`src/rtl/sampler_pkg.sv`:
```
// Shared types and default widths for the sampler voice path
// (scheduler, keymappers, address incrementer).
package sampler_pkg;

    typedef enum logic [2:0] {
        IDLE,
        SCAN,
        READ,
        ACCUM,
        OUTPUT
    } sched_state_t;

    localparam int SAMPLE_ADDR_W = 20;
    localparam int SAMPLE_DATA_W = 16;

endpackage

```
`src/rtl/mix_saturator.sv`:
```
// Combinational clamp of the wide mix accumulator down to the DAC sample width.
module mix_saturator #(
    parameter int ACC_W  = 18,
    parameter int DATA_W = 16
) (
    input  logic signed [ACC_W-1:0]  acc,
    output logic signed [DATA_W-1:0] sat
);

    // The value fits when every bit above the target sign bit matches it.
    function automatic logic signed [DATA_W-1:0] clamp(input logic signed [ACC_W-1:0] v);
        logic [ACC_W-DATA_W:0] hi;
        hi = v[ACC_W-1:DATA_W-1];
        if (&hi || ~|hi)
            clamp = v[DATA_W-1:0];
        else if (v[ACC_W-1])
            clamp = {1'b1, {(DATA_W-1){1'b0}}};
        else
            clamp = {1'b0, {(DATA_W-1){1'b1}}};
    endfunction

    assign sat = clamp(acc);

endmodule

```
`src/rtl/sampler_voice_scheduler.sv`:
```
// Walks the voices once per sample_clk frame, fetching one word per active voice
// over the shared memory read port and emitting a saturated mix sample.
module sampler_voice_scheduler
    import sampler_pkg::*;
#(
    parameter int NUM_VOICES = 4,
    parameter int ADDR_W     = SAMPLE_ADDR_W,
    parameter int DATA_W     = SAMPLE_DATA_W
) (
    input  logic                         Clk,
    input  logic                         Reset,
    input  logic                         sample_clk,
    input  logic [NUM_VOICES-1:0]        voice_active,
    input  logic [NUM_VOICES*ADDR_W-1:0] voice_addr,
    output logic [NUM_VOICES-1:0]        voice_step,
    output logic [ADDR_W-1:0]            mem_addr,
    output logic                         mem_rd,
    input  logic                         mem_ack,
    input  logic [DATA_W-1:0]            mem_rdata,
    output logic [DATA_W-1:0]            mix_out,
    output logic                         mix_valid,
    output logic                         overrun,
    input  logic                         overrun_clr
);

    localparam int IDX_W = $clog2(NUM_VOICES);
    localparam int ACC_W = DATA_W + IDX_W;
    localparam logic [IDX_W-1:0] LAST_IDX = IDX_W'(NUM_VOICES - 1);

    sched_state_t             state, state_nxt;
    logic                     sc_q;
    logic                     frame_edge;
    logic                     is_last;
    logic [NUM_VOICES-1:0]    act_q;
    logic [IDX_W-1:0]         idx;
    logic signed [ACC_W-1:0]  acc;
    logic signed [DATA_W-1:0] rdata_q;
    logic signed [DATA_W-1:0] mix_q;
    logic signed [DATA_W-1:0] mix_sat;
    logic [ADDR_W-1:0]        addr_arr [NUM_VOICES];

    for (genvar g = 0; g < NUM_VOICES; g++) begin : g_addr
        assign addr_arr[g] = voice_addr[g*ADDR_W +: ADDR_W];
    end

    assign frame_edge = sample_clk & ~sc_q;
    assign is_last    = (idx == LAST_IDX);

    always_ff @(posedge Clk) begin
        if (Reset)
            state <= IDLE;
        else
            state <= state_nxt;
    end

    // voice_addr only moves on voice_step, which ends READ, so mem_addr is stable while mem_rd is high.
    always_comb begin
        state_nxt  = state;
        mem_rd     = 1'b0;
        mem_addr   = '0;
        voice_step = '0;
        mix_valid  = 1'b0;
        mix_out    = mix_q;
        case (state)
            IDLE: begin
                if (frame_edge)
                    state_nxt = SCAN;
            end
            SCAN: begin
                if (act_q[idx])
                    state_nxt = READ;
                else if (is_last)
                    state_nxt = OUTPUT;
            end
            READ: begin
                mem_rd   = 1'b1;
                mem_addr = addr_arr[idx];
                if (mem_ack) begin
                    voice_step[idx] = 1'b1;
                    state_nxt       = ACCUM;
                end
            end
            ACCUM: begin
                state_nxt = is_last ? OUTPUT : SCAN;
            end
            OUTPUT: begin
                mix_valid = 1'b1;
                mix_out   = mix_sat;
                state_nxt = IDLE;
            end
            default: state_nxt = IDLE;
        endcase
    end

    always_ff @(posedge Clk) begin
        if (Reset) begin
            sc_q    <= 1'b0;
            overrun <= 1'b0;
            mix_q   <= '0;
        end else begin
            sc_q <= sample_clk;
            if (frame_edge && state != IDLE)
                overrun <= 1'b1;
            else if (overrun_clr)
                overrun <= 1'b0;
            if (state == OUTPUT)
                mix_q <= mix_sat;
        end
    end

    // Datapath registers are (re)initialised at every frame start and need no reset.
    always_ff @(posedge Clk) begin
        if (state == IDLE && frame_edge) begin
            act_q <= voice_active;
            idx   <= '0;
            acc   <= '0;
        end
        if (state == SCAN && !act_q[idx] && !is_last)
            idx <= idx + 1'b1;
        if (state == READ && mem_ack)
            rdata_q <= mem_rdata;
        if (state == ACCUM) begin
            acc <= acc + ACC_W'(rdata_q);
            if (!is_last)
                idx <= idx + 1'b1;
        end
    end

    mix_saturator #(
        .ACC_W  (ACC_W),
        .DATA_W (DATA_W)
    ) u_mix_saturator (
        .acc (acc),
        .sat (mix_sat)
    );

endmodule

```
`config.mk`:
```
export PLATFORM = ihp-sg13g2
export DESIGN_NAME = sampler_voice_scheduler
export DESIGN_NICKNAME = d
export VERILOG_FILES = /design/src/rtl/sampler_pkg.sv /design/src/rtl/mix_saturator.sv /design/src/rtl/sampler_voice_scheduler.sv
export SDC_FILE = /design/constraint.sdc
export NUM_CORES = 1
export LEC_CHECK = 0
export ABC_CLOCK_PERIOD_IN_PS = 1570
export BUFFER_PORTS_ARGS = -buffer_cell sg13g2_buf_2
export CORE_AREA = 24 24 166 169
export DETAILED_ROUTE_END_ITERATION = 6
export DIE_AREA = 0 0 190 193
export PLACE_DENSITY = 0.66
export SETUP_SLACK_MARGIN = 0.15
export SYNTH_ARGS = -nofsm -noshare
export SYNTH_HDL_FRONTEND = slang
export SYNTH_HIERARCHICAL = 1
export SYNTH_SLANG_ARGS = --single-unit
export TNS_END_PERCENT = 100
```
`constraint.sdc`:
```
create_clock -name Clk -period 1.57 [get_ports Clk]
set_input_delay 0.157 -clock Clk [delete_from_list [all_inputs] [get_ports Clk]]
set_output_delay 0.157 -clock Clk [all_outputs]
set_load 0.02 [all_outputs]
```
Yosys cells after proc, flatten, opt, wreduce, memory -nomap -nowiden
Index checks and enable logic that the tools add are counted.
Word-level totals
  register bits: 61
  bits in latches: 0
  memory bits (writable): 0
  ROM bits: 0
  input port bits: 105
  output and inout bits: 43
  logic and storage cells: 70
  memories: 0
Cells by class
  $add $sub $neg: 2
  multipliers: 0
  divide/modulo/power cells: 0
  magnitude comparators: 3
  equality and inequality tests: 8
  shifts and indexed selects: 0
  mux-type cells: 29
  bitwise logic cells: 3
  reductions and logical operators: 17
Operators by type and width (number)
  $mux 20: 3
  $mux 16: 3
  $bmux 20 s2: 1
  $mux 18: 2
  $add 18x16->18: 1
  $mux 3: 5
  $pmux 3 s4: 1
  $mux 2: 4
  $mux 4: 2
  $eq 3x2->1 const B: 2
  $logic_and 1x1->1: 6
  $mux 1: 6
  $reduce_and 3->1: 2
  $ne 2x2->1 const B: 2
  $reduce_bool 2->1: 2
  $eq 3x1->1 const B: 1
  $eq 3x3->1 const B: 1
  $ge 3x3->1 const B: 1
  $logic_not 1->1: 3
  $logic_not 3->1: 1
  $lt 2x3->1 const B: 1
  $ne 3x3->1 const B: 1
  $not 2->3: 1
  $reduce_bool 3->1: 1
  9 further kinds: 9

Longest topological paths before layout
Gate-level depths: netlist (run 1).
  depth in word-level cells: 8
  gate-level depth with buffers: 13
  mapped depth without buffers: 10

Cells and area by module
Netlist (run 1), hierarchy kept.
Modules (own cells, without submodules)
  sampler_voice_scheduler: times used 1, cells an instance 426, area each 7337.2 µm², sequential area each 2988.3 µm²
  mix_saturator: times used 1, cells an instance 55, area each 607.8 µm², sequential area each 0.0 µm²

Least setup slack after synthesis (run 1)
OpenSTA, ideal clock, no wires.
  kind: register to register
  start point: register acc[0]
  end point: register acc[17]
  setup time: 0.121 ns
  data arrival time: 1.592 ns
  required time: 1.449 ns
  setup slack: -0.143 ns
  cell stages (with the launch flop): 13
  path buffers: 2
  clock period less this slack: 1.713 ns
  cell sequence: dfrbpq_1 > a21o_1 > a21oi_2 > a22oi_1 > buf_2 > a21oi_1 > or4_1 > a221oi_1 > or4_1 > buf_8 > nand4_1 > a21oi_1 > nand3b_1
Between the ends
  longest elaborated chain between the ends: 2
Ends and longest elaborated chain
  start: declaration: RTL line sampler_voice_scheduler.sv:36  | logic signed [ACC_W-1:0] acc;
  start signal: assignment: RTL line sampler_voice_scheduler.sv:123  | acc <= acc + ACC_W'(rdata_q);
  $add 18x16->18: RTL line sampler_voice_scheduler.sv:123
  $mux 18: RTL line sampler_voice_scheduler.sv:122  | if (state == ACCUM) begin
No other way between the ends.
A chain may end at the register's enable or synchronous reset.

Worst setup path after layout (run 1)
  start point: register rdata_q[5]
  end point: register acc[15]
Between the ends
  longest elaborated chain between the ends: 2
Ends and longest elaborated chain
  start: declaration: RTL line sampler_voice_scheduler.sv:37  | logic signed [DATA_W-1:0] rdata_q;
  start signal: assignment: RTL line sampler_voice_scheduler.sv:121  | rdata_q <= mem_rdata;
  $add 18x16->18: RTL line sampler_voice_scheduler.sv:123
  $mux 18: RTL line sampler_voice_scheduler.sv:122
No other way between the ends.

==> metrics, run 1 <==
status finished with violations; failing checks max-fanout violations, negative setup slack; Die X-Extent about 190 um; Fin. Hold Viols 0; max_cap viols 0; vias 4368; Post-DP Area 0.00992 sq mm; area grow syn2layout 39.7%; min cycle time layout 1.75 ns; Remaining Overflow, GRT 0; crit path DAT between 1.5 and 2 ns; Slew Viols, Final 0; setup ws final -0.176 ns; pins over their fanout limit 1; Clk Latency, worst-skew pair approximately 0.29 ns; first-pass GRT wire length 30.5 mm; Max H-tree Level 4; Core Region 0.0198 sq mm; Ports 148; Unique masters post-synth 34; PD cells 696 mW/mm^2; Final HPWL DP roughly 16 mm; tap cells 0; CTS tree done; average routed wire per standard cell 25.4 um; CP Launch Type flop; initial antenna violation count 0; DRC errors left 0; Final Cycle Share 111%; average size of a mapped cell 16.5 sq um; Max-Slew Margin vs Limit 84.9%; port buffer count around 150; element type at the critical path end flop; RD Place Congestion 0.640; sequential-to-total area share from yosys stat 37.6%; CTS sink cnt 61; GRT Overall Usage under 10%; critical-path maximum fanout 5; Reg2Reg Depth 11; Hold Path Stages 2; Max Fclk 0.573 GHz; worst slack, placed -0.140 ns; antenna cells 0; Worst-path clk slew ~0.03 ns; Mapped Area between 0.007 and 0.008 sq mm; number of global-route vias before repair between 4000 and 5000; RSZ-0062 raised after global routing yes; Synth warnings 4; share of post-route cells with drive strength above 1 29.1%; Die Span Y 193 um; skew final 0.0113 ns; critical path required time about 1.7 ns; Leak Pwr 626 nW; HP Class in -> reg; cell area after layout 0.0111 sq mm; num rows 37; clk root buf buf_8; initial drt markers 339; fin nets 886; Final ANT Viol Nets 0; Post-CTS Hold Buffers 0; Num CTS Buffers 17; drt pass-1 iters 4; Synth Instances 481; Initial Util 40.1%; total die area around 0.037 sq mm; final setup vio count 11; Slew @ Worst Pin between 0.3 and 0.4 ns; worst reg2reg setup slack -0.18 ns; flops & latches, synth about 60; kind of critical path reg -> reg; largest net degree at the start of global routing 17; WL final 20.2 mm; vias per cell ~5.5; maximum clock insertion buffer count 2; VDD IR max approximately 9.2 mV
-- routing by layer --
| layer | track usage, % | vias to the layer above | routed length, um |
|---|---|---|---|
| Metal3 | 12.1 | 114 | 9280 |
| Metal1 | - | 2326 | - |
| Metal4 | 0 | 2 | 721 |
| Metal2 | 17.8 | 1926 | 10100 |
| Metal5 | 0 | - | 31 |
-- critical path, stage by stage (launching register included) --
cell	delay, ns
dfrbpq_2	0.19
or2_2	0.08
a221oi_1	0.09
o21ai_1	0.14
a21oi_1	0.10
or4_1	0.24
a221oi_1	0.23
or4_1	0.21
buf_1	0.10
nand3_1	0.09
a21o_1	0.13
nand3_1	0.03
-- path summary, 6_finish.rpt --
| path | startpoint | to |
|---|---|---|
| worst max-delay path | rdata_q[5] | acc[15] |
| worst min-delay path | sample_clk | sc_q |
| worst max register to register | rdata_q[5] | acc[15] |
| worst min register to register | act_q[3] | act_q[3] |
-- what timing repair did --
action                                  4_1_cts  5_1_grt
endpoints found under the setup margin       40       49
pin swaps                                    35       16
setup buffers                                15       10
gates resized for setup                      20       23
-- area by class of cell --
type | count | area, sq um
Clock inverter | 3 | 16.3
Multi-Input combinational cell | 355 | 4370
Tie cell | 61 | 443
Clock buffer | 29 | 836
Sequential cell | 61 | 3020
Inverter | 21 | 123
Timing Repair Buffer | 264 | 2300
Fill cell | 1084 | 8700
-- per-stage QoR --
| stage | hold WS, ns | utilization [%] | power [mW] | TNS, ns | cells |
|---|---|---|---|---|---|
| after floorplan | 0.247 | - | 4.78 | -0.0879 | 541 |
| after global placement | 0.312 | 50.1 | 5.26 | -0.209 | 737 |
| after detailed placement | 0.318 | 50.1 | 5.34 | -0.410 | 737 |
| after CTS | 0.00806 | 55.3 | 7.69 | -0.396 | 784 |
| after global routing | 0.00879 | 56.1 | 8.14 | -2.38 | 794 |
| final | 0.0233 | 56.1 | 7.73 | -0.932 | 794 |
-- sequential cells by signal (all words and copies together), names as in the netlist --
signal / cells
acc: 18
act_q: 4
idx: 2
mix_q: 16
overrun: 1
rdata_q: 16
sc_q: 1
state: 3
-- placed cells by master, fill, tap and decap left out, drive strengths merged, types with 20 or more instances in the layout --
cell type  netlist  final
o21ai           69     69
nor2b           20     20
tiehi            1     61
nand2           33     33
dfrbpq          61     61
mux2            38     38
nor2            20     20
inv             21     24
and2            27     27
mux4            21     21
buf             43    293
a21oi           42     42
-- Yosys cell counts --
master | instances | area share [%]
a21o_1 | 5 | 0.80
a21oi_1 | 35 | 4.0
a21oi_2 | 7 | 1.3
a221oi_1 | 4 | 0.73
a22oi_1 | 7 | 0.96
and2_1 | 27 | 3.1
and3_1 | 4 | 0.64
buf_1 | 25 | 2.3
buf_2 | 1 | 0.11
buf_4 | 8 | 1.5
buf_8 | 9 | 2.7
dfrbpq_1 | 61 | 38
inv_1 | 19 | 1.3
inv_2 | 1 | 0.091
inv_4 | 1 | 0.14
mux2_1 | 38 | 8.7
mux4_1 | 21 | 10
nand2_1 | 33 | 3.0
nand2b_1 | 5 | 0.57
nand3_1 | 12 | 1.4
nand3b_1 | 3 | 0.48
nand4_1 | 4 | 0.55
nor2_1 | 20 | 1.8
nor2b_1 | 20 | 2.3
nor3_1 | 12 | 1.4
nor4_1 | 3 | 0.41
o21ai_1 | 69 | 7.9
or2_1 | 5 | 0.57
or2_2 | 1 | 0.14
or3_1 | 5 | 0.80
or4_1 | 2 | 0.37
tiehi | 1 | 0.091
xnor2_1 | 10 | 1.8
xor2_1 | 3 | 0.55
-- power by group --
part | internal, mW | switching, mW
Sequential | 2.66 | 0.253
Clock | 1.61 | 0.606
Combinational | 1.35 | 1.24
Total | 5.63 | 2.10
-- cell families after synthesis --
group                     after synthesis  share of synthesized area (%)
and+or+nand+nor                       156                           17.5
AOI/OAI and AO/OA                     127                           15.6
buffers and inverters                  64                           8.06
DFF                                    61                           37.6
muxes                                  59                           18.7
xor gates and xnor gates               13                           2.38
other                                   1                         0.0913
(Power assumes the default switching activity.)
==> run 2, diff against run 1 <==
==> constraint.sdc (replaced) <==
create_clock -name Clk -period 1.57 [get_ports Clk]
set_input_delay 0.314 -clock Clk [delete_from_list [all_inputs] [get_ports Clk]]
set_output_delay 0.314 -clock Clk [all_outputs]
set_load 0.02 [all_outputs]
==> run 2 against run 1 <==
Against the previous run:
- the run still ends with max-fanout violations, negative setup slack unresolved
- via count up 3.0%
- count of clock-buffer cells in the layout is 1 lower
- cell count increased by 1.6%
- non-clock buffer count is 14 higher
- utilization grew 5.5 points
- critical endpoint is now acc[16]
==> metrics, run 2 (same netlist as run 1, synthesis figures left out) <==
status finished with violations; failing checks max-fanout violations, negative setup slack; Post-DP Area 0.00991 sq mm (about the same); Worst-path clk slew 0.03 ns (about the same); drt pass-1 iters 4 (unchanged); antenna cells 0 (unchanged); FILL cells 1000 (-7.7%); DRC errors left 0 (unchanged); port buffer count 147 (unchanged); pins over their fanout limit 1 (unchanged); average routed wire per standard cell 26.3 um (+3.8%); num rows 37 (unchanged); R2R Path Start acc[5]; share of post-route cells with drive strength above 1 31.8% (+2.8 points); most frequent cells in the layout buf_2, buf_1, o21ai_1; Max Fclk 0.557 GHz (-2.6%); Core Util, Final 61.6% (+5.5 points); slowest stage delay, CP 0.31 ns (+0.07 ns); crit-path cells or2_2, a221oi_1, o21ai_1, a21oi_1, or4_1, a221oi_1, or4_1, and3_1, o21ai_1, nand4_1; FF-to-FF End acc[16]; Core Region 0.0198 sq mm (unchanged); clk root buf buf_8; biggest regs acc (18), mix_q (16), rdata_q (16); CTS sink cnt 61 (unchanged); Slowest-stage cell, CP or4_1; Final ANT Viol Nets 0 (unchanged); worst slack, placed -0.138 ns (+0.00195 ns); VDD IR max 12.9 mV (+41%); Reg2Reg Depth 10 (-1); Num CTS Buffers 17 (unchanged); Initial Util 40.1% (unchanged); Final HPWL DP 16.5 mm (+0.92%); maximum clock insertion buffer count 2 (unchanged); WL final 21.3 mm (+5.5%); Fin. Hold Viols 0 (unchanged); PD cells 668 mW/mm^2 (-4.0%); vias 4499 (+3.0%); Leak Pwr 593 nW (-5.2%); number of global-route vias before repair 4534 (+0.55%); Die X-Extent 190 um (unchanged); Ports 148 (unchanged); Slew @ Worst Pin 0.222 ns (-0.157 ns); final setup vio count 10 (-1); Slew Viols, Final 0 (unchanged); Max H-tree Level 4 (unchanged); CP endpoint acc[16]; Reg area 0.00302 sq mm (+0.12%); vias per cell 5.57 (+1.3%); GRT Overall Usage 7.57% (+0.24 points); CP Launch Type flop; Post-CTS Hold Buffers 0 (unchanged); critical-path maximum fanout 5 (unchanged); CTS tree done; first-pass GRT wire length 31.2 mm (+2.4%); Die Span Y 193 um (unchanged); Remaining Overflow, GRT 0 (unchanged); Max-Slew Margin vs Limit 91.1% (+6.3 points); initial drt markers 273 (-19%); total die area 0.0367 sq mm (unchanged); area grow syn2layout 53.4%; Critical path origin acc[5]; tap cells 0 (unchanged); element type at the critical path end flop; max_cap viols 0 (unchanged); setup ws final -0.224 ns (-0.0474 ns); Hold WS 0.166 ns (+0.143 ns); HP Class in -> reg; Cells after DPL 733 (-0.54%); Most flops, register acc; Hold Path Stages 2 (unchanged); crit path DAT 1.95 ns (+0.03 ns); Clk Latency, worst-skew pair 0.30 ns (about the same); fin nets 900 (+1.6%); Finished Layout Cells 807 (+1.6%); RD Place Congestion 0.623 (-2.7%); commonest non-fill, non-tap cell in the layout buf_2; RSZ-0062 raised after global routing yes; post-layout total power 8.15 mW (+5.4%); cell area after layout 0.0122 sq mm (+9.8%); Final Cycle Share 114% (+3.0 points); setup tns final -0.942 ns (-0.00965 ns); kind of critical path reg -> reg; min cycle time layout 1.79 ns (+0.0474 ns); area used by multi-input combinational logic 0.00443 sq mm (+1.5%); skew final 0.00793 ns (-0.00338 ns); largest net degree at the start of global routing 17 (unchanged); critical path required time 1.73 ns (about the same); initial antenna violation count 0 (unchanged); worst reg2reg setup slack -0.22 ns (-0.05 ns); max reg flops 18 (unchanged)
-- run 2: cell count changes in the layout (fill, tap and decap cells not counted), moves of 4 or more --
cell,previous run,this run
buf_8,4,56
buf_2,170,125
a21oi_1,30,25
a21oi_2,12,17
buf_16,16,20
-- run 2: where the power goes --
group / switching [mW] / total, mW / internal, mW
logic: 1.33 / 2.99 / 1.66
registers: 0.273 / 2.93 / 2.66
clock network: 0.611 / 2.22 / 1.61
-- run 2: area by class of cell --
type | count | share of cell area (%)
Sequential cell | 61 | 24.8
Clock buffer | 28 | 6.80
Tie cell | 61 | 3.63
Multi-Input combinational cell | 355 | 36.3
Clock inverter | 3 | 0.134
Inverter | 21 | 1.07
Timing Repair Buffer | 278 | 27.3
-- run 2: what timing repair did --
item	4_1_cts	5_1_grt
endpoints found under the hold margin	0	0
pin swaps	33	37
gates resized for setup	80	55
setup endpoints to repair	55	54
cloned	0	0
setup buffers	28	15
-- run 2: worst max-delay path, delay by kind of cell, from the launching register on --
kind,cells,cell delay (ns)
DFF,1,0.19
AOI/OAI and AO/OA,5,0.67
and+or+nand+nor,5,0.79
-- run 2: worst min-delay path by stage --
stage               startpoint        to  slack [ns]
floorplan               acc[0]    acc[0]        0.29
global route             Reset  state[1]        0.14
finish                   Reset  state[1]        0.17
CTS                      Reset  state[1]        0.15
global placement      act_q[0]  act_q[0]        0.31
detailed placement    act_q[2]  act_q[2]        0.31
-- run 2: metal layers --
layer | GRT usage (%) | vias up | part of all wire, % | routed length (um)
Metal1 | - | 2357 | - | -
Metal4 | 0.0494 | 0 | 3.6 | 759
Metal5 | 0 | - | 0 | 0
Metal3 | 11.6 | 132 | 42 | 8900
Metal2 | 19.6 | 2010 | 55 | 11600
==> run 3, diff against run 2 <==
--- a/config.mk
+++ b/config.mk
@@ -7,8 +7,9 @@
 export LEC_CHECK = 0
+export ABC_AREA = 1
 export ABC_CLOCK_PERIOD_IN_PS = 1570
 export BUFFER_PORTS_ARGS = -buffer_cell sg13g2_buf_2
-export CORE_AREA = 24 24 166 169
+export CORE_AREA = 24 24 157 160
 export DETAILED_ROUTE_END_ITERATION = 6
-export DIE_AREA = 0 0 190 193
-export PLACE_DENSITY = 0.66
+export DIE_AREA = 0 0 181 184
+export PLACE_DENSITY = 0.67
 export SETUP_SLACK_MARGIN = 0.15
==> constraint.sdc (replaced) <==
create_clock -name Clk -period 1.57 [get_ports Clk]
set_input_delay 0.0785 -clock Clk [delete_from_list [all_inputs] [get_ports Clk]]
set_output_delay 0.0785 -clock Clk [all_outputs]
set_load 0.02 [all_outputs]
==> run 3 against run 2 <==
Against the previous run:
- the run still ends with max-fanout violations, negative setup slack unresolved
- first-iteration DRC count down 20%
- via count is 0.69% lower
- non-clock buffer count up 14
- sequential share of layout area is 4.2 points higher
- highest routed layer is now Metal5
==> metrics, run 3 <==
status finished with violations; fin nets 957 (+6.3%); average size of a mapped cell 13.6 sq um (-18%); maximum clock insertion buffer count 2 (unchanged); crit path DAT 1.94 ns (about the same); Clk Latency, worst-skew pair 0.33 ns (+0.03 ns); Metal2 WL 9.26 mm (-20%); num rows 35 (-5.4%); antenna cells 0 (unchanged); failing checks max-fanout violations, negative setup slack; RD Place Congestion 0.629 (+0.93%); average routed wire per standard cell 22.5 um (-15%); Num CTS Buffers 17 (unchanged); Routed Metal4 length 1.06 mm (+39%); initial drt markers 219 (-20%); Leak Pwr 512 nW (-14%); most frequent cells in the layout buf_2, buf_1, nand2_1; GRT Overall Usage 7.59% (+0.018 points); Mapped Area 0.00688 sq mm (-13%); leading cell type by number of instances after synthesis nand2_1; crit-path cells nand2_2, o21ai_1, nand2_2, buf_2, nand2_2, buf_1, buf_1, buf_1, buf_1, buf_1, buf_1, buf_1, buf_1, buf_1, buf_1, buf_1, buf_2, xor2_1, o21ai_1; area share of the largest cell type after synthesis 43.4% (+5.8 points); Final HPWL DP 14.6 mm (-12%); area grow syn2layout 50.9%; Slew Viols, Final 0 (unchanged); DRC errors left 0 (unchanged); biggest area consumer among synthesized cells dfrbpq_1; CP Launch Type flop; Die Span Y 184 um (-4.7%); Synth Instances 507 (+5.4%); Initial Util 39.1% (-1.0 points); max_cap viols 0 (unchanged); Fin. Hold Viols 0 (unchanged); Core Util, Final 59.0% (-2.5 points); Synth warnings 4 (unchanged); critical path required time 1.77 ns (+0.04 ns); Post-DP Area 0.00877 sq mm (-11%); flops & latches, synth 61 (unchanged); final setup vio count 10 (unchanged); Metal3 Routed Length 9.07 mm (+1.9%); drt pass-1 iters 4 (unchanged); Max H-tree Level 4 (unchanged); Final Cycle Share 111% (-3.1 points); PD cells 595 mW/mm^2 (-11%); ys flop type dfrbpq_1; Core Region 0.0176 sq mm (-11%); min cycle time layout 1.74 ns (-0.0492 ns); delay-heaviest family, CP buffers and inverters; initial antenna violation count 0 (unchanged); commonest non-fill, non-tap cell in the layout buf_2; WL final 19.4 mm (-8.7%); Slowest-stage cell, CP dfrbpq_2; Remaining Overflow, GRT 0 (unchanged); cell mode on critical path buf_1; Max-Slew Margin vs Limit 89.1% (-2.0 points); Unique masters post-synth 26 (-24%); Reg area 0.00300 sq mm (-0.48%); element type at the critical path end flop; Buf/Inv on CP 13 (+13); setup ws final -0.175 ns (+0.0492 ns); Synth top cells by count nand2_1, dfrbpq_1, inv_1; RSZ-0062 raised after global routing yes; total die area 0.0333 sq mm (-9.2%); worst slack, placed -0.0312 ns (+0.107 ns); Ports 148 (unchanged); first-pass GRT wire length 28.5 mm (-8.8%); sequential-to-total area share from yosys stat 43.4% (+5.8 points); CTS sink cnt 61 (unchanged); FILL cells 1000 (unchanged); number of global-route vias before repair 4422 (-2.5%); area used by multi-input combinational logic 0.00340 sq mm (-23%); VDD IR max 13.6 mV (+5.2%); CTS tree done; Slew @ Worst Pin 0.273 ns (+0.0510 ns); port buffer count 147 (unchanged); vias 4468 (-0.69%); kind of critical path reg -> reg; cell area after layout 0.0104 sq mm (-15%); Die X-Extent 181 um (-4.7%); Final ANT Viol Nets 0 (unchanged); skew final 0.00608 ns (-0.00185 ns); pins over their fanout limit 1 (unchanged); critical-path maximum fanout 2 (-3); clk root buf buf_4; tap cells 0 (unchanged); synth top area cells dfrbpq_1, nand2_1, a22oi_1, o21ai_1, nor2_1; vias per cell 5.17 (-7.2%); Worst-path clk slew 0.03 ns (about the same); HP Class in -> reg; share of post-route cells with drive strength above 1 27.7% (-4.2 points); setup tns final -1.18 ns (-0.236 ns); slowest stage delay, CP 0.19 ns (-0.12 ns); Max Fclk 0.573 GHz (+2.8%); largest net degree at the start of global routing 17 (unchanged); Most flops, register acc; biggest regs acc (18), mix_q (16), rdata_q (16); max reg flops 18 (unchanged)
## run 3: layout make-up
cell class	count	area share, %
flip-flops and latches	61	28.9
clock buffers	28	4.54
multi-input cells	361	32.8
clock inverters	3	0.157
inverters	58	3.06
tie cells	61	4.26
repair buffers	292	26.3
## run 3: worst paths after layout
| path | from | to | slack [ns] | cells after the start |
|---|---|---|---|---|
| max | rdata_q[0] | acc[3] | -0.17 | 19 |
| min | mem_ack | rdata_q[4] | 0.08 | 4 |
| max reg2reg | rdata_q[0] | acc[3] | -0.17 | 19 |
| min reg2reg | overrun | overrun | 0.31 | 2 |
## run 3: where the power goes
part           switching (mW)  internal [mW]
logic                    1.12          0.916
clock network           0.466          0.850
registers               0.205           2.61
## run 3: worst reg2reg max path, delay by kind of cell (launching register included)
| family | cells | stage delay (ns) |
|---|---|---|
| buffers and inverters | 13 | 0.93 |
| AO/OA/AOI/OAI | 2 | 0.22 |
| flip-flops | 1 | 0.19 |
| AND/OR/NAND/NOR | 3 | 0.17 |
| XOR/XNOR | 1 | 0.11 |
## run 3: what timing repair did
action,CTS,global route
hold buffers,23,0
resized for setup,23,39
setup buffers,54,21
hold endpoints to repair,24,0
endpoints found under the setup margin,42,50
pin swaps,5,13
## run 3: logic make-up (layout without fill, tap and decap cells)
logic type,Yosys count,in the layout,share of synthesized area [%]
other,1,61,0.106
muxes,14,14,3.69
AOI/OAI and AO/OA,125,125,17.7
xor gates and xnor gates,14,14,2.95
buffers and inverters,84,381,7.81
DFF,61,61,43.4
and+or+nand+nor,208,208,24.3
## run 3: through the flow
| stage | hold WS (ns) | power, mW | cells |
|---|---|---|---|
| after floorplan | 0.170 | 4.10 | 567 |
| after global placement | 0.217 | 4.53 | 735 |
| after detailed placement | 0.221 | 4.59 | 735 |
| after CTS | 0.0640 | 6.06 | 843 |
| after global routing | 0.0601 | 6.52 | 864 |
| final | 0.0798 | 6.17 | 864 |
## run 3: metal layers
metal / up-vias / track usage, % / share of wire, %
Metal5: - / 0 / 0.036
Metal4: 2 / 0.720 / 5.5
Metal3: 161 / 12.7 / 47
Metal2: 1952 / 17.6 / 48
Metal1: 2353 / - / -
